**src/rtl/guess_game_pkg.sv**
```systemverilog
// Shared definitions for the memory-game sequencer and its display controller:
// state encodings, digit geometry, LFSR taps and a decimal wrap helper.
package guess_game_pkg;

    localparam logic [2:0] ST_INIT    = 3'b000;
    localparam logic [2:0] ST_SHOW    = 3'b001;
    localparam logic [2:0] ST_ASK     = 3'b010;
    localparam logic [2:0] ST_MATCH   = 3'b011;
    localparam logic [2:0] ST_SUCCESS = 3'b100;

    localparam int NUM_DIGITS  = 5;
    localparam int DIGIT_W     = 4;
    localparam int NUM_OUTPUTS = 8;

    // Fibonacci taps 16,14,13,11 -> register bits 15,13,12,10
    localparam logic [15:0] LFSR_TAPS = 16'hB400;

    typedef logic [DIGIT_W-1:0] digit_t;

    function automatic digit_t wrap_decimal(input logic [3:0] n);
        return (n >= 4'd10) ? (n - 4'd10) : n;
    endfunction

endpackage

```
**src/rtl/guess_game_if.sv**
```systemverilog
// Player-side and display-side signals of the game sequencer, grouped so the
// board top and the display controller share one bundle.
interface guess_game_if;
    import guess_game_pkg::*;

    logic         start_btn;
    logic         confirm_btn;
    logic [3:0]   sw_addr;
    logic [3:0]   sw_val;
    logic [2:0]   state;
    digit_t       data_0;
    digit_t       data_1;
    digit_t       data_2;
    digit_t       data_3;
    digit_t       data_4;
    digit_t       data_5;
    digit_t       data_6;
    digit_t       data_7;

    modport master (
        output start_btn, confirm_btn, sw_addr, sw_val,
        input  state, data_0, data_1, data_2, data_3,
               data_4, data_5, data_6, data_7
    );

    modport slave (
        input  start_btn, confirm_btn, sw_addr, sw_val,
        output state, data_0, data_1, data_2, data_3,
               data_4, data_5, data_6, data_7
    );

endinterface

```
**src/rtl/lfsr16.sv**
```systemverilog
// Free-running 16-bit Fibonacci LFSR used as the digit source; advances on
// every clock regardless of game state.
module lfsr16
    import guess_game_pkg::*;
#(
    parameter logic [15:0] SEED = 16'hACE1
) (
    input  logic        clk,
    input  logic        rst_n,
    output logic [15:0] lfsr
);

    logic [15:0] lfsr_reg;
    logic [15:0] lfsr_next;
    logic        feedback;

    assign feedback  = ^(lfsr_reg & LFSR_TAPS);
    assign lfsr_next = {lfsr_reg[14:0], feedback};

    always_ff @(posedge clk or negedge rst_n) begin
        if (!rst_n) begin
            lfsr_reg <= SEED;
        end else begin
            lfsr_reg <= lfsr_next;
        end
    end

    assign lfsr = lfsr_reg;

endmodule

```
**src/rtl/guess_game_fsm.sv**
```systemverilog
// Round sequencer for the eight-digit memory game: shows five random digits,
// takes an address/guess, runs a timed match and reports. Build option
// GAME_TIMEOUT_EN returns an idle ASK to INIT after TIMEOUT_CYCLES.
module guess_game_fsm
    import guess_game_pkg::*;
#(
    parameter int unsigned SHOW_CYCLES    = 200_000_000,
    parameter int unsigned MATCH_CYCLES   = 100_000_000,
    parameter int unsigned MAX_TRIES      = 3,
    parameter logic [15:0] LFSR_SEED      = 16'hACE1,
    parameter int unsigned TIMEOUT_CYCLES = 1_000_000_000
) (
    input  logic         clk,
    input  logic         rst_n,
    guess_game_if.slave  bus
);

    localparam logic [31:0] SHOW_LAST    = 32'(SHOW_CYCLES - 1);
    localparam logic [31:0] MATCH_LAST   = 32'(MATCH_CYCLES - 1);
    localparam logic [31:0] TIMEOUT_LAST = 32'(TIMEOUT_CYCLES - 1);
    localparam logic [3:0]  TRIES_LIMIT  = 4'(MAX_TRIES);
    localparam logic [3:0]  MAX_ADDR     = 4'(NUM_DIGITS - 1);
    localparam logic [2:0]  FILL_DONE    = 3'(NUM_DIGITS);
    localparam int          DATA_BASE    = NUM_OUTPUTS - NUM_DIGITS;

    logic [2:0]  state_reg,  state_next;
    logic [31:0] timer_reg,  timer_next;
    logic [3:0]  tries_reg,  tries_next;
    logic [3:0]  tries_inc;
    logic [2:0]  fill_reg,   fill_next;
    logic [3:0]  addr_reg,   addr_next;
    logic [3:0]  guess_reg,  guess_next;

    digit_t      digit_reg  [NUM_DIGITS];
    digit_t      digit_next [NUM_DIGITS];
    digit_t      data_reg   [NUM_OUTPUTS];
    digit_t      data_next  [NUM_OUTPUTS];
    digit_t      digit_sel;

    logic        start_low_reg;
    logic        confirm_low_reg;
    logic        start_edge;
    logic        confirm_edge;

    logic [15:0] lfsr_value;
    digit_t      lfsr_digit;
    logic        lfsr_unused;

    // The "low" flags reset to 0, so a button held through reset must be
    // seen released before its next rise counts as an edge.
    always_ff @(posedge clk or negedge rst_n) begin
        if (!rst_n) begin
            start_low_reg   <= 1'b0;
            confirm_low_reg <= 1'b0;
        end else begin
            start_low_reg   <= ~bus.start_btn;
            confirm_low_reg <= ~bus.confirm_btn;
        end
    end

    assign start_edge   = bus.start_btn   & start_low_reg;
    assign confirm_edge = bus.confirm_btn & confirm_low_reg;

    lfsr16 #(
        .SEED (LFSR_SEED)
    ) u_lfsr (
        .clk   (clk),
        .rst_n (rst_n),
        .lfsr  (lfsr_value)
    );

    assign lfsr_digit  = wrap_decimal(lfsr_value[3:0]);
    assign lfsr_unused = ^lfsr_value[15:4];

    // Digit k is captured during the k-th cycle of SHOW
    for (genvar gi = 0; gi < NUM_DIGITS; gi++) begin : g_digit
        assign digit_next[gi] = (state_reg == ST_SHOW && fill_reg == 3'(gi))
                              ? lfsr_digit : digit_reg[gi];

        always_ff @(posedge clk or negedge rst_n) begin
            if (!rst_n) begin
                digit_reg[gi] <= '0;
            end else begin
                digit_reg[gi] <= digit_next[gi];
            end
        end
    end

    always_comb begin
        digit_sel = '0;
        for (int i = 0; i < NUM_DIGITS; i++) begin
            if (addr_reg == 4'(i)) begin
                digit_sel = digit_reg[i];
            end
        end
    end

    assign tries_inc = tries_reg + 4'd1;

    always_comb begin
        state_next = state_reg;
        timer_next = timer_reg;
        tries_next = tries_reg;
        fill_next  = fill_reg;
        addr_next  = addr_reg;
        guess_next = guess_reg;

        case (state_reg)
            ST_INIT: begin
                if (start_edge) begin
                    state_next = ST_SHOW;
                    timer_next = '0;
                    tries_next = '0;
                    fill_next  = '0;
                end
            end

            ST_SHOW: begin
                if (fill_reg != FILL_DONE) begin
                    fill_next = fill_reg + 3'd1;
                end
                if (timer_reg == SHOW_LAST) begin
                    state_next = ST_ASK;
                    timer_next = '0;
                end else begin
                    timer_next = timer_reg + 32'd1;
                end
            end

            ST_ASK: begin
                if (confirm_edge) begin
                    addr_next  = bus.sw_addr;
                    guess_next = bus.sw_val;
                    timer_next = '0;
                    if (bus.sw_addr <= MAX_ADDR) begin
                        state_next = ST_MATCH;
                    end
                end
`ifdef GAME_TIMEOUT_EN
                else if (timer_reg == TIMEOUT_LAST) begin
                    state_next = ST_INIT;
                    tries_next = '0;
                    timer_next = '0;
                end else begin
                    timer_next = timer_reg + 32'd1;
                end
`endif
            end

            ST_MATCH: begin
                if (timer_reg == MATCH_LAST) begin
                    timer_next = '0;
                    if (digit_sel == guess_reg) begin
                        state_next = ST_SUCCESS;
                    end else begin
                        tries_next = tries_inc;
                        state_next = (tries_inc == TRIES_LIMIT) ? ST_INIT : ST_ASK;
                    end
                end else begin
                    timer_next = timer_reg + 32'd1;
                end
            end

            ST_SUCCESS: begin
                if (start_edge) begin
                    state_next = ST_INIT;
                end
            end

            default: begin
                state_next = ST_INIT;
            end
        endcase
    end

`ifndef GAME_TIMEOUT_EN
    logic [31:0] timeout_unused;
    assign timeout_unused = TIMEOUT_LAST;
`endif

    // Display values follow the next state so data and state change together
    always_comb begin
        for (int i = 0; i < NUM_OUTPUTS; i++) begin
            data_next[i] = '0;
        end
        case (state_next)
            ST_SHOW: begin
                for (int k = 0; k < NUM_DIGITS; k++) begin
                    data_next[DATA_BASE + k] = digit_next[k];
                end
            end
            ST_ASK: begin
                data_next[7] = bus.sw_addr;
            end
            ST_SUCCESS: begin
                data_next[7] = addr_next;
                data_next[6] = guess_next;
                data_next[5] = tries_next;
            end
            default: begin
            end
        endcase
    end

    for (genvar gi = 0; gi < NUM_OUTPUTS; gi++) begin : g_data
        always_ff @(posedge clk or negedge rst_n) begin
            if (!rst_n) begin
                data_reg[gi] <= '0;
            end else begin
                data_reg[gi] <= data_next[gi];
            end
        end
    end

    always_ff @(posedge clk or negedge rst_n) begin
        if (!rst_n) begin
            state_reg <= ST_INIT;
            timer_reg <= '0;
            tries_reg <= '0;
            fill_reg  <= '0;
            addr_reg  <= '0;
            guess_reg <= '0;
        end else begin
            state_reg <= state_next;
            timer_reg <= timer_next;
            tries_reg <= tries_next;
            fill_reg  <= fill_next;
            addr_reg  <= addr_next;
            guess_reg <= guess_next;
        end
    end

    assign bus.state  = state_reg;
    assign bus.data_0 = data_reg[0];
    assign bus.data_1 = data_reg[1];
    assign bus.data_2 = data_reg[2];
    assign bus.data_3 = data_reg[3];
    assign bus.data_4 = data_reg[4];
    assign bus.data_5 = data_reg[5];
    assign bus.data_6 = data_reg[6];
    assign bus.data_7 = data_reg[7];

endmodule

```
**src/flat_wrapper.sv**
```systemverilog
// flat-port wrapper written by rule: the top's interface ports become plain ports
module guess_game_fsm_flat import guess_game_pkg::*;
#(
    parameter int unsigned SHOW_CYCLES    = 200_000_000,
    parameter int unsigned MATCH_CYCLES   = 100_000_000,
    parameter int unsigned MAX_TRIES      = 3,
    parameter logic [15:0] LFSR_SEED      = 16'hACE1,
    parameter int unsigned TIMEOUT_CYCLES = 1_000_000_000
)
  (clk, rst_n, bus_start_btn, bus_confirm_btn, bus_sw_addr, bus_sw_val, bus_state, bus_data_0, bus_data_1, bus_data_2, bus_data_3, bus_data_4, bus_data_5, bus_data_6, bus_data_7);
  guess_game_if bus_i ();
  input  logic clk;
  input  logic rst_n;
  input wire logic [$bits(bus_i.start_btn)-1:0] bus_start_btn;
  input wire logic [$bits(bus_i.confirm_btn)-1:0] bus_confirm_btn;
  input wire logic [$bits(bus_i.sw_addr)-1:0] bus_sw_addr;
  input wire logic [$bits(bus_i.sw_val)-1:0] bus_sw_val;
  output wire logic [$bits(bus_i.state)-1:0] bus_state;
  output wire logic [$bits(bus_i.data_0)-1:0] bus_data_0;
  output wire logic [$bits(bus_i.data_1)-1:0] bus_data_1;
  output wire logic [$bits(bus_i.data_2)-1:0] bus_data_2;
  output wire logic [$bits(bus_i.data_3)-1:0] bus_data_3;
  output wire logic [$bits(bus_i.data_4)-1:0] bus_data_4;
  output wire logic [$bits(bus_i.data_5)-1:0] bus_data_5;
  output wire logic [$bits(bus_i.data_6)-1:0] bus_data_6;
  output wire logic [$bits(bus_i.data_7)-1:0] bus_data_7;
  assign bus_i.start_btn = bus_start_btn;
  assign bus_i.confirm_btn = bus_confirm_btn;
  assign bus_i.sw_addr = bus_sw_addr;
  assign bus_i.sw_val = bus_sw_val;
  assign bus_state = bus_i.state;
  assign bus_data_0 = bus_i.data_0;
  assign bus_data_1 = bus_i.data_1;
  assign bus_data_2 = bus_i.data_2;
  assign bus_data_3 = bus_i.data_3;
  assign bus_data_4 = bus_i.data_4;
  assign bus_data_5 = bus_i.data_5;
  assign bus_data_6 = bus_i.data_6;
  assign bus_data_7 = bus_i.data_7;
  guess_game_fsm #(.SHOW_CYCLES(SHOW_CYCLES), .MATCH_CYCLES(MATCH_CYCLES), .MAX_TRIES(MAX_TRIES), .LFSR_SEED(LFSR_SEED), .TIMEOUT_CYCLES(TIMEOUT_CYCLES)) u_core (.clk(clk), .rst_n(rst_n), .bus(bus_i));
endmodule
```
**config.mk**
```make
export PLATFORM = ihp-sg13g2
export DESIGN_NAME = guess_game_fsm_flat
export DESIGN_NICKNAME = d
export VERILOG_FILES = /design/src/rtl/guess_game_pkg.sv /design/src/rtl/guess_game_if.sv /design/src/rtl/lfsr16.sv /design/src/rtl/guess_game_fsm.sv /design/src/flat_wrapper.sv
export SDC_FILE = /design/constraint.sdc
export NUM_CORES = 1
export LEC_CHECK = 0
export BUFFER_PORTS_ARGS = -buffer_cell sg13g2_buf_2
export CAP_MARGIN = 10
export CORE_MARGIN = 20
export CORE_UTILIZATION = 30
export DETAILED_ROUTE_END_ITERATION = 10
export PLACE_DENSITY_LB_ADDON = 0.2
export SETUP_SLACK_MARGIN = 0.5
export SLEW_MARGIN = 0
export SYNTH_ARGS = -nofsm -noshare
export SYNTH_HDL_FRONTEND = slang
export SYNTH_SLANG_ARGS = --single-unit
```
**constraint.sdc**
```tcl
create_clock -name clk -period 2 [get_ports clk]
set_input_delay 0.3 -clock clk [delete_from_list [all_inputs] [get_ports clk]]
set_output_delay 0.3 -clock clk [all_outputs]
set_load 0.1 [all_outputs]
```
Word level (Yosys, flattened, before mapping)
Index checks and enable logic that the tools add are counted.

Bits in registers: 108. Bits of input ports: 12. Output and inout port bits: 35. Word-level logic and storage cells: 104.

Add/sub/neg operators: 4. $lt $le $gt $ge: 2. Equal/unequal tests: 23. Muxes and demuxes: 39. Bitwise gates (word level): 4. Reductions and logical operators: 13.

Operators with widths (count): 32-bit two-way mux (4); 32-bit case mux with 4 select lines (1); 4-bit two-way mux (18); 32-bit by 1-bit adder with 32-bit output (second input constant) (1); 32-bit by 27-bit equality test with 1-bit output (second input constant) (1); 32-bit by 28-bit equality test with 1-bit output (second input constant) (1); 3-bit two-way mux (9); 8-bit case mux with 2 select lines (1); 16-bit parity (1); 3-bit by 2-bit equality test with 1-bit output (second input constant) (5); 3-bit case mux with 5 select lines (1); 4-bit by 2-bit equality test with 1-bit output (second input constant) (3); 4-bit case mux with 3 select lines (1); 3-bit by 1-bit equality test with 1-bit output (second input constant) (3); 3-bit equality test (second input constant) (3); 8-bit two-way mux (1); 4-bit case mux with 2 select lines (1); 3-bit logical NOT (2); 3-bit case mux with 2 select lines (1); 3-bit AND reduction (2); 1-bit logical AND (5); 4-bit by 1-bit adder with 4-bit output (second input constant) (1); 4-bit by 1-bit equality test with 1-bit output (second input constant) (1); 4-bit by 3-bit equality test with 1-bit output (second input constant) (1); 14 further kinds (17).

Logic depth before layout (Yosys ltp)
Gate-level depths: netlist of the first run.

Depth in word-level cells: 12. Mapped depth: 12. Depth with buffers taken out: 8.

Cells and area by module
From an unflattened synthesis of the first run, not the netlist that was laid out.

Cells, all modules: 546. Area total of the unflattened synthesis: 9775.6 um^2.

By module, submodules not included: guess_game_fsm (times used 1, cells each 515, area each 8882.9 um^2, sequential area each 4507.0 um^2); lfsr16 (times used 1, cells each 31, area each 892.7 um^2, sequential area each 783.8 um^2).

Worst setup path after synthesis of the first run
Ideal clock, no wire load.

Path kind: flip-flop to flip-flop. From: reg u_core.state_reg[1], in the netlist u_core.bus.state[1]. To: reg u_core.timer_reg[31]. Setup time: 0.125 ns. Arrival: 1.905 ns. Data required time: 1.875 ns. Path slack: -0.030 ns. Cell stages (with the launch flop): 11. Buffers on the path: 2. Period minus slack after synthesis: 2.030 ns. Cell sequence: dfrbpq_1 buf_2 nand3_1 and3_1 buf_1 nor4_2 nand4_1 nor4_2 nand4_1 or3_1 a21oi_2.

Longest elaborated chain between the ends: 3. Elaborated cells on any way between the ends: 9. Classes of those cells: 5 x eq/ne; 1 x mux; 3 x reduce/logical.

Ends and longest elaborated chain: from (decl) (RTL line guess_game_fsm.sv:26) `logic [2:0] state_reg, state_next;`; from (signal assigned) (RTL line guess_game_fsm.sv:224) `state_reg <= state_next;`; 3-bit by 2-bit equality test with 1-bit output (tied with other cells) (RTL line guess_game_fsm.sv:108) `case (state_reg)`; 2-bit by 1-bit != test with 1-bit output (no line) or 4-bit nonzero test (tied branches); 3-bit AND reduction (no line); to (signal assigned) (RTL line guess_game_fsm.sv:225) `timer_reg <= timer_next;`; to (decl) (RTL line guess_game_fsm.sv:27) `logic [31:0] timer_reg, timer_next;`.

Parallel ways exist; a longest one is shown, timed or not. A chain may end at the register's enable or synchronous reset.

Final worst setup path of the first run
From: reg u_core.addr_reg[1]. To: reg u_core.tries_reg[1].

Longest elaborated chain between the ends: 10. Elaborated cells on any way between the ends: 14. Classes of those cells: 5 x eq/ne; 8 x mux; 1 x reduce/logical.

Ends and longest elaborated chain: from (decl) (RTL line guess_game_fsm.sv:31) `logic [3:0] addr_reg, addr_next;`; from (signal assigned) (RTL line guess_game_fsm.sv:228) `addr_reg <= addr_next;`; 4-bit logical NOT (RTL line guess_game_fsm.sv:92) `if (addr_reg == 4'(i)) begin`; 4-bit two-way mux (4 in a row) (RTL line guess_game_fsm.sv:92); 4-bit two-way mux (*) (RTL line guess_game_fsm.sv:92); 4-bit equality test (*) (RTL line guess_game_fsm.sv:153) `if (digit_sel == guess_reg) begin`; 4-bit two-way mux (*) (RTL line guess_game_fsm.sv:153); 4-bit two-way mux (*) (RTL line guess_game_fsm.sv:151) `if (timer_reg == MATCH_LAST) begin`; 4-bit case mux with 2 select lines (*) (RTL line guess_game_fsm.sv:108); named net u_core.tries_next[1] (RTL line guess_game_fsm.sv:28) `logic [3:0] tries_reg, tries_next;`; to (signal assigned) (RTL line guess_game_fsm.sv:226) `tries_reg <= tries_next;`; to (decl) (RTL line guess_game_fsm.sv:28).

Mark *: on every way through the listed nets, which the timed path passes. The rest lies on a longest branch.

==> qor.csv, run 1 <==
stage;metric;value;unit
floorplan;die_x;214.9;um
drt;vias;3773;
timing;final.period_utilization;82.28;%
setup_path;worst_setup_path_start_kind;flop;
timing;max_freq;0.6077;GHz
clock_tree;clockBufferDepth;2;
outcome;status;finished with violations;
timing;setup_slack;0.3545;ns
timing;fin_skew;0.005982;ns
yosys;syn-instance-count;492;
layout;final_nets;622;
clock_tree;numCtsBuffers;17;
drt;drt_iter0_drc;203;
layout;antenna_cells;0;
setup_path;required;2.17;ns
clock_tree;path_clk_slew;0.03;ns
place;hpwl;12.30;mm
timing;holdWs;0.1237;ns
hold_path;min_path_type;in -> reg;
timing;fin_tns_setup;0;ns
timing;hold_viol_final;0;
setup_path;critPathArrivalTime;1.81;ns
setup_path;crit_fanout;7;
drt;wl_per_cell;27.23;um
drt;wl;16.97;mm
pwr;p_total;7.313;mW
drt;drt-pass1-iter-count;4;
place;gp_congestion;0.4669;
global_routing;grt-ovfl-total;0;
timing;slew_headroom;85.32;%
drt;via_per_inst;6.056;
floorplan;ioPinCount;47;
drt;wl_metal3;6.903;mm
drt;drc;0;
drt;final_antenna_net_count;0;
yosys;synth_cell_types;31;
clock_tree;ctsHtreeMaxLevel;4;
clock_tree;cts.hold.buffers_added;0;
global_routing;antenna_found_initial;0;
setup_path;worst-r2r-setup-slack;0.35;ns
place;dp_slack;0.08975;ns
floorplan;die_area;46190;um2
clock_tree;clkLatencyLatePin;0.30;ns
run;drv_cap;0;
setup_path;setup.worst_path.end_class;flop;
drt;route.metal4.wl;388;um
setup_path;worstSetupPathType;reg -> reg;
pwr;p_leak;1223;nW
timing;timing.final.crit_period;1.646;ns
yosys;synthTopCellsByCount;108 x dfrbpq_1, 45 x nor2_1, 42 x inv_1;
clock_tree;clock-sinks;108;
floorplan;design.core.area;29720;um2
layout;final_core_util;37.55;%
clock_tree;root_buffer;buf_8;
floorplan;rows;45;
floorplan;initial_core_util;30.89;%
timing;worst_pin_slew;0.3681;ns
global_routing;gr-usage-all-layers;4.963;%
drt;maxUsedRoutingLayer;Metal4;
timing;slew_violations;0;
global_routing;grt_pass1_vias;3856;
outcome;violations;fanout limit;
timing;setup_violations;0;
floorplan;nWellTaps;0;
yosys;synth_top_area_share;57.64;%
global_routing;grt_max_degree;17;
yosys;synth-seq-cells;108;
timing;drv_fanout;1;
yosys;yosys_warnings;1;
yosys;synth-seq-area-share;57.64;%
yosys;synth_ff_type;dfrbpq_1;
yosys;post_synth.cell_area_avg;18.66;um2
pwr;cellPowerDensity;655.4;nW/um2
yosys;yosysMostFrequentCell;dfrbpq_1;
drt;drt-metal2-wl;9.675;mm
yosys;syn_area;9179;um2
layout;area_delta_synth_final;21.57;%
layout;largest_reg_flops;32;
clock_tree;cts_tree;built;
layout;drive_above_1_share;21.83;%
floorplan;dieHeight;214.9;um
place;portBuffers;34;
timing;rsz0062_at_grt;yes;
global_routing;grt_pass1_wl;25.95;mm
pwr;max-vdd-ir-drop;6.005;mV
yosys;yosysTopAreaCell;dfrbpq_1;
yosys;synthTopCellsByArea;dfrbpq_1 58%, mux2_1 6.7%, nor2_1 3.6%;
## layer usage
layer   up-vias  global-route usage (%)
Metal5        -                       0
Metal1     1974                       -
Metal4        0                 0.06754
Metal2     1740                   12.93
Metal3       59                   7.463
## worst paths after layout
kind                                                       from  cells past startpoint                                to
worst max-delay path               u_core.addr_reg[1]$_DFF_PN0_                     13     u_core.tries_reg[1]$_DFF_PN0_
worst min-delay path                            bus_confirm_btn                      2  u_core.confirm_low_reg$_DFF_PN0_
worst max register to register     u_core.addr_reg[1]$_DFF_PN0_                     13     u_core.tries_reg[1]$_DFF_PN0_
worst min register to register  u_core.u_lfsr.lfsr[6]$_DFF_PN1_                      0   u_core.u_lfsr.lfsr[7]$_DFF_PN1_
max in group asynchronous                                 rst_n                      4  u_core.u_lfsr.lfsr[13]$_DFF_PN1_
min in group asynchronous                                 rst_n                      1   u_core.timer_reg[8]$_DFFE_PN0P_
## layout by cell type, fill, tap and decap left out, types with 2 or more instances in the layout
master,count
a21o_1,8
a21oi_1,9
a21oi_2,3
a22oi_1,17
and2_1,12
and3_1,2
and4_1,5
and4_2,3
buf_1,81
buf_16,16
buf_2,47
buf_4,4
buf_8,9
dfrbpq_1,95
dfrbpq_2,13
inv_1,45
mux2_1,34
nand2_1,30
nand2_2,3
nand2b_1,5
nand3_1,21
nand3b_1,4
nand4_1,9
nor2_1,29
nor2_2,16
nor3_1,9
nor3_2,8
nor4_1,5
nor4_2,9
o21ai_1,19
or2_1,2
or4_1,2
tielo,12
xnor2_1,14
xor2_1,16
## worst max-delay path, stage by stage, from the launching register on
cell and delay (ns):
dfrbpq_2 0.21, buf_8 0.09, buf_8 0.07, mux2_1 0.15
nand2_1 0.04, nand3_1 0.09, xor2_1 0.12, nor4_2 0.15
buf_2 0.15, buf_8 0.10, or4_1 0.09, nand3_1 0.12
buf_1 0.10, o21ai_1 0.04
## where the power goes
| part | switching [mW] | internal [mW] |
|---|---|---|
| logic | 1.17 | 0.557 |
| registers | 0.149 | 3.53 |
| clock network | 0.641 | 1.27 |
## final cells by class
class	count	area (um2)
Clock buffer	28	829.2
Clock inverter	4	21.77
Fill cell	1869	18560
Inverter	42	230.4
Multi-Input combinational cell	300	3495
Sequential cell	108	5314
Tie cell	12	87.09
Timing Repair Buffer	129	1181
## per-stage QoR
stage,cells,instance area (um2)
2_1_floorplan,503,9337
3_3_place_gp,532,9531
3_5_place_dp,532,9531
4_1_cts,598,10820
5_1_grt,623,11160
6_report,623,11160
## logic make-up (layout without fill, tap and decap cells)
family	count (synthesis)	after routing	synth area share, %
AO/OA/AOI/OAI	57	57	6.378
XOR/XNOR	30	30	4.744
buffers and inverters	83	203	6.563
flip-flops	108	108	57.64
multiplexers	34	34	6.721
other	1	12	0.07907
AND/OR/NAND/NOR	179	179	17.87
## repair_timing
action | 4_1_cts | 5_1_grt
pin swaps | 19 | 35
gates cloned | 0 | 0
gates resized for setup | 40 | 26
setup buffers | 34 | 25
endpoints found under the setup margin | 48 | 60
No activity file was read; power rests on OpenSTA's default activity.
==> run 2: changes to the inputs <==
==> constraint.sdc (replaced) <==
create_clock -name clk -period 1.6 [get_ports clk]
set_input_delay 0.24 -clock clk [delete_from_list [all_inputs] [get_ports clk]]
set_output_delay 0.24 -clock clk [all_outputs]
set_load 0.1 [all_outputs]
==> run 2 against run 1 <==
  * Fmax is 3.0% higher
  * Largest cell class unchanged
  * The flow still finishes with violations (fanout limit)
  * Final cell count increased by 6.6%
  * Sequential cell count did not move
==> qor.csv, run 2 (same netlist as run 1, synthesis figures left out) <==
stage;metric;value;unit;change
drt;final_antenna_net_count;0;;unchanged
clock_tree;clock-sinks;108;;unchanged
setup_path;required;1.78;ns;-0.39 ns
global_routing;antenna_found_initial;0;;unchanged
clock_tree;clockBufferDepth;2;;unchanged
outcome;violations;fanout limit;;
drt;wl;17.38;mm;+2.4%
global_routing;grt_pass1_vias;3947;;+2.4%
pwr;max-vdd-ir-drop;10.20;mV;+70%
drt;maxUsedRoutingLayer;Metal4;;
floorplan;die_x;214.9;um;unchanged
run;drv_cap;0;;unchanged
setup_path;cp_common_cell;buf_1;;
setup_path;crit_buf_inv;5;;unchanged
timing;setup_slack;0.002156;ns;-0.3523 ns
floorplan;design.core.area;29720;um2;unchanged
timing;max_freq;0.6258;GHz;+3.0%
setup_path;cpLargestDelayFamily;simple AND/OR/NAND/NOR gates;;
clock_tree;numCtsBuffers;17;;unchanged
timing;worst_pin_slew;0.3645;ns;-0.003540 ns
layout;antenna_cells;0;;unchanged
setup_path;critPathSlowestCell;and4_1;;
drt;drt_iter0_drc;112;;-45%
timing;setup_violations;0;;unchanged
timing;final.period_utilization;99.87;%;+18 points
timing;drv_fanout;1;;unchanged
timing;slew_violations;0;;unchanged
setup_path;setup.worst_path.end_class;flop;;
setup_path;crit_chain;and4_1 > buf_2 > and4_1 > buf_1 > buf_1 > buf_1 > buf_1 > and4_1 > and2_2 > nand3_1 > xor2_1 > nor2_2;;
clock_tree;cts_tree;built;;
timing;rsz0062_at_grt;yes;;
outcome;status;finished with violations;;
timing;timing.final.crit_period;1.598;ns;-0.04766 ns
floorplan;rows;45;;unchanged
place;portBuffers;34;;unchanged
place;hpwl;12.51;mm;+1.7%
drt;drc;0;;unchanged
timing;slew_headroom;85.46;%;+0.14 points
floorplan;dieHeight;214.9;um;unchanged
setup_path;worst_setup_path_start_kind;flop;;
setup_path;crit_fanout;4;;-3
layout;largest_reg_flops;32;;unchanged
drt;vias;3789;;+0.42%
setup_path;critPathArrivalTime;1.78;ns;-0.03 ns
clock_tree;clkLatencyLatePin;0.30;ns;about the same
drt;route.metal4.wl;80;um;-79%
timing;fin_tns_setup;0;ns;unchanged
pwr;p_total;9.264;mW;+27%
layout;layout_common_cells;103 x dfrbpq_1, 96 x buf_1, 53 x buf_2, 44 x inv_1, 34 x mux2_1;;
drt;via_per_inst;5.706;;-5.8%
setup_path;worstSetupPathType;reg -> reg;;
floorplan;die_area;46190;um2;unchanged
hold_path;min_path_type;in -> reg;;
layout;final_nets;664;;+6.8%
global_routing;grt_pass1_wl;26.51;mm;+2.2%
place;gp_congestion;0.4676;;+0.15%
clock_tree;path_clk_slew;0.03;ns;about the same
global_routing;gr-usage-all-layers;5.097;%;+0.13 points
floorplan;initial_core_util;30.89;%;unchanged
pwr;cellPowerDensity;776.8;nW/um2;+19%
drt;drt-metal2-wl;9.944;mm;+2.8%
global_routing;grt_max_degree;17;;unchanged
global_routing;grt-ovfl-total;0;;unchanged
drt;wl_per_cell;26.17;um;-3.9%
layout;final_common_cell;dfrbpq_1;;
clock_tree;ctsHtreeMaxLevel;4;;unchanged
layout;area_delta_synth_final;29.93;%;
layout;fill_cells;1792;;-4.1%
timing;fin_skew;0.008242;ns;+0.002260 ns
drt;drt-pass1-iter-count;4;;unchanged
floorplan;nWellTaps;0;;unchanged
drt;wl_metal3;7.354;mm;+6.5%
clock_tree;cts.hold.buffers_added;0;;unchanged
timing;hold_viol_final;0;;unchanged
layout;drive_above_1_share;25.15;%;+3.3 points
floorplan;ioPinCount;47;;unchanged
setup_path;max_stage_delay;0.20;ns;about the same
pwr;p_leak;1199;nW;-2.0%
timing;holdWs;0.06362;ns;-0.06005 ns
clock_tree;root_buffer;buf_8;;
place;dp_slack;-0.09105;ns;-0.1808 ns
==> run 2: final timing paths <==
| path | from | endpoint | slack (ns) | depth (start not counted) |
|---|---|---|---|---|
| max in group asynchronous | rst_n | u_core.digit_reg[11]$_DFF_PN0_ | 0.82 | 3 |
| min reg2reg | u_core.u_lfsr.lfsr[5]$_DFF_PN1_ | u_core.u_lfsr.lfsr[6]$_DFF_PN1_ | 0.19 | 0 |
| min | bus_confirm_btn | u_core.confirm_low_reg$_DFF_PN0_ | 0.06 | 2 |
| max reg2reg | u_core.timer_reg[3]$_DFFE_PN0P_ | u_core.timer_reg[16]$_DFFE_PN0P_ | 0.002 | 12 |
| min in group asynchronous | rst_n | u_core.tries_reg[0]$_DFF_PN0_ | 0.37 | 2 |
| max | u_core.timer_reg[3]$_DFFE_PN0P_ | u_core.timer_reg[16]$_DFFE_PN0P_ | 0.002 | 12 |
==> run 2: through the flow <==
stage	util (%)	cell area, um2	std cells
floorplan	-	9556	503
global placement	33.68	10010	574
detailed placement	33.68	10010	574
CTS	38.56	11460	638
global route	40.13	11930	664
finish	40.13	11930	664
==> run 2: power by group <==
part	total, mW	internal, mW	switching [mW]
combinational	2.33	0.815	1.52
sequential	4.58	4.41	0.170
clock	2.36	1.57	0.782
==> run 2: layer usage <==
metal   GRT usage (%)  up-vias
Metal5              0        -
Metal4              0        0
Metal3          8.291       23
Metal2          12.54     1702
Metal1              -     2064
==> run 2: timing repair <==
| item | 4_1_cts | 5_1_grt |
|---|---|---|
| pin swaps | 35 | 20 |
| setup buffers | 33 | 26 |
| endpoints found under the setup margin | 90 | 89 |
| resized for setup | 57 | 30 |
| gates cloned | 0 | 0 |
==> run 2: cell type report <==
type	count	area (um2)	area share [%]
Inverter	42	243.1	2.039
Sequential cell	108	5300	44.44
Timing Repair Buffer	171	1889	15.84
Multi-Input combinational cell	300	3563	29.88
Tie cell	12	87.09	0.7303
Clock inverter	4	21.77	0.1826
Clock buffer	27	821.9	6.892
==> run 3: changes to the inputs <==
--- a/config.mk
+++ b/config.mk
@@ -9,6 +9,7 @@
 export CAP_MARGIN = 10
 export CORE_MARGIN = 20
 export CORE_UTILIZATION = 30
+export CTS_CLUSTER_SIZE = 8
 export DETAILED_ROUTE_END_ITERATION = 10
 export PLACE_DENSITY_LB_ADDON = 0.2
 export SETUP_SLACK_MARGIN = 0.5
==> constraint.sdc (replaced) <==
create_clock -name clk -period 1.6 [get_ports clk]
set_input_delay 0.4 -clock clk [delete_from_list [all_inputs] [get_ports clk]]
set_output_delay 0.4 -clock clk [all_outputs]
set_load 0.1 [all_outputs]
==> run 3 against run 2 <==
  * The run ends with fanout limit, setup timing unresolved
  * Clock-buffer cell count grew 1
  * Register-to-register slack lost 0.04 ns
  * Clock skew shrank 0.0027 ns
==> qor.csv, run 3 (same netlist as run 1, synthesis figures left out) <==
stage;metric;value;unit;change
outcome;status;finished with violations;;
outcome;violations;fanout limit, setup timing;;
drt;via_per_inst;5.895;;+3.3%
layout;design_area;11910;um2;-0.12%
drt;wl;16.99;mm;-2.3%
global_routing;gr-usage-all-layers;5.078;%;-0.019 points
pwr;p_leak;1190;nW;-0.71%
setup_path;crit_fanout;4;;unchanged
floorplan;die_x;214.9;um;unchanged
global_routing;metal2_usage;13.01;%;+0.46 points
global_routing;busiest_layer;Metal2;;
layout;antenna_cells;0;;unchanged
timing;rsz0062_at_grt;yes;;
clock_tree;cts_tree;built;;
floorplan;initial_core_util;30.89;%;unchanged
setup_path;worstSetupPathType;reg -> reg;;
hold_path;min_from;u_core.u_lfsr.lfsr[6]$_DFF_PN1_;;
place;dp_slack;-0.1235;ns;-0.03250 ns
drt;vias;3861;;+1.9%
setup_path;critPathArrivalTime;1.80;ns;+0.02 ns
setup_path;setup.worst_path.end_class;flop;;
drt;drc;0;;unchanged
timing;worst_pin_slew;0.3443;ns;-0.02026 ns
floorplan;die_area;46190;um2;unchanged
layout;area_delta_synth_final;29.77;%;
place;dpl-instance-area;10180;um2;+1.7%
pwr;cellPowerDensity;787.6;nW/um2;+1.4%
pwr;max-vdd-ir-drop;12.53;mV;+23%
global_routing;antenna_found_initial;0;;unchanged
clock_tree;cts.hold.buffers_added;0;;unchanged
clock_tree;root_buffer;buf_8;;
place;hpwl;12.65;mm;+1.1%
place;portBuffers;34;;unchanged
floorplan;ioPinCount;47;;unchanged
floorplan;dieHeight;214.9;um;unchanged
drt;final_antenna_net_count;0;;unchanged
global_routing;grt_use_metal4;0;%;unchanged
run;drv_cap;0;;unchanged
layout;layout_common_cells;100 x buf_1, 100 x dfrbpq_1, 44 x inv_1, 34 x mux2_1, 30 x nor2_1;;
setup_path;regToRegStartpoint;u_core.timer_reg[0]$_DFFE_PN0P_;;
floorplan;rows;45;;unchanged
setup_path;required;1.77;ns;about the same
setup_path;setup.worst_path.start;u_core.timer_reg[0]$_DFFE_PN0P_;;
timing;setup_slack;-0.03610;ns;-0.03825 ns
global_routing;grt_pass1_vias;4095;;+3.7%
timing;final.period_utilization;102.3;%;+2.4 points
clock_tree;path_clk_slew;0.03;ns;about the same
global_routing;grt_max_degree;17;;unchanged
drt;wl_per_cell;25.93;um;-0.91%
timing;fin_skew;0.005508;ns;-0.002734 ns
clock_tree;clkLatencyLatePin;0.30;ns;about the same
layout;largest_reg_flops;32;;unchanged
timing;hold_viol_final;0;;unchanged
clock_tree;ctsHtreeMaxLevel;4;;unchanged
timing;timing.final.crit_period;1.636;ns;+0.03825 ns
floorplan;nWellTaps;0;;unchanged
place;gp_congestion;0.4660;;-0.34%
drt;drt_iter0_drc;180;;+61%
hold_path;min_path_type;reg -> reg;;
layout;drive_above_1_share;23.21;%;-1.9 points
setup_path;worst_setup_path_start_kind;flop;;
clock_tree;clockBufferDepth;2;;unchanged
timing;slew_headroom;86.27;%;+0.81 points
timing;max_freq;0.6112;GHz;-2.3%
clock_tree;clock-sinks;108;;unchanged
layout;seqCellArea;5305;um2;+0.10%
floorplan;design.core.area;29720;um2;unchanged
clock_tree;numCtsBuffers;17;;unchanged
timing;slew_violations;0;;unchanged
layout;final_nets;654;;-1.5%
global_routing;grt_util_metal3;7.862;%;-0.43 points
drt;drt-pass1-iter-count;4;;unchanged
layout;multi_input_area;3547;um2;-0.46%
layout;fill_cells;1841;;+2.7%
global_routing;grt-ovfl-total;0;;unchanged
timing;drv_fanout;1;;unchanged
timing;setup_violations;13;;+13
global_routing;grt_pass1_wl;26.76;mm;+0.92%
run 3: routing by layer:
metal	routed length, um	vias up	share of wire (%)
Metal2	9492	1763	56
Metal5	26	-	0.15
Metal4	355	2	2.1
Metal3	7113	50	42
Metal1	-	2046	-
run 3: timing repair:
| action | CTS | global route |
|---|---|---|
| endpoints found under the setup margin | 111 | 83 |
| resized for setup | 73 | 19 |
| pin swaps | 37 | 19 |
| hold endpoints to repair | 0 | 0 |
| setup buffers | 22 | 12 |
run 3: area by class of cell:
type	count	share of cell area [%]
Clock buffer	28	6.961
Tie cell	12	0.7312
Inverter	42	2.072
Sequential cell	108	44.54
Timing Repair Buffer	161	15.74
Multi-Input combinational cell	300	29.78
Clock inverter	4	0.1828
run 3: critical path, stage by stage, from the launching register on:
cell and delay [ns]:
dfrbpq_2 0.19, and4_1 0.18, buf_1 0.09, buf_8 0.08, and4_1 0.14, and4_1 0.17
and4_2 0.21, nand3b_1 0.11, nand2_1 0.06, a22oi_1 0.09, buf_4 0.11, o21ai_1 0.09
run 3: final timing paths:
path                                                   endpoint  slack, ns  depth (start not counted)
worst max-delay path             u_core.bus.data_7[1]$_DFF_PN0_      -0.04                         11
worst min-delay path            u_core.u_lfsr.lfsr[7]$_DFF_PN1_       0.20                          0
worst max register to register   u_core.bus.data_7[1]$_DFF_PN0_      -0.04                         11
worst min register to register  u_core.u_lfsr.lfsr[7]$_DFF_PN1_       0.20                          0
max in group asynchronous       u_core.u_lfsr.lfsr[9]$_DFF_PN0_       0.75                          3
min in group asynchronous         u_core.bus.state[0]$_DFF_PN0_       0.36                          1
run 3: power breakdown:
part | switching [mW] | internal (mW)
logic | 1.50 | 0.913
registers | 0.185 | 4.41
clock network | 0.792 | 1.58
total | 2.48 | 6.90
run 3: stage by stage:
step | std cells | hold WS, ns | setup TNS [ns] | total power, mW | util [%]
6_report | 655 | 0.1962 | -0.1890 | 9.381 | 40.08
5_1_grt | 655 | 0.2037 | -2.242 | 9.725 | 40.08
4_1_cts | 643 | 0.2002 | -0.01300 | 9.367 | 39.23
3_5_place_dp | 589 | 0.1857 | -0.4285 | 6.722 | 34.26
3_3_place_gp | 589 | 0.1864 | -0.2212 | 6.718 | 34.26
2_1_floorplan | 503 | 0.1836 | -0.4324 | 6.230 | -
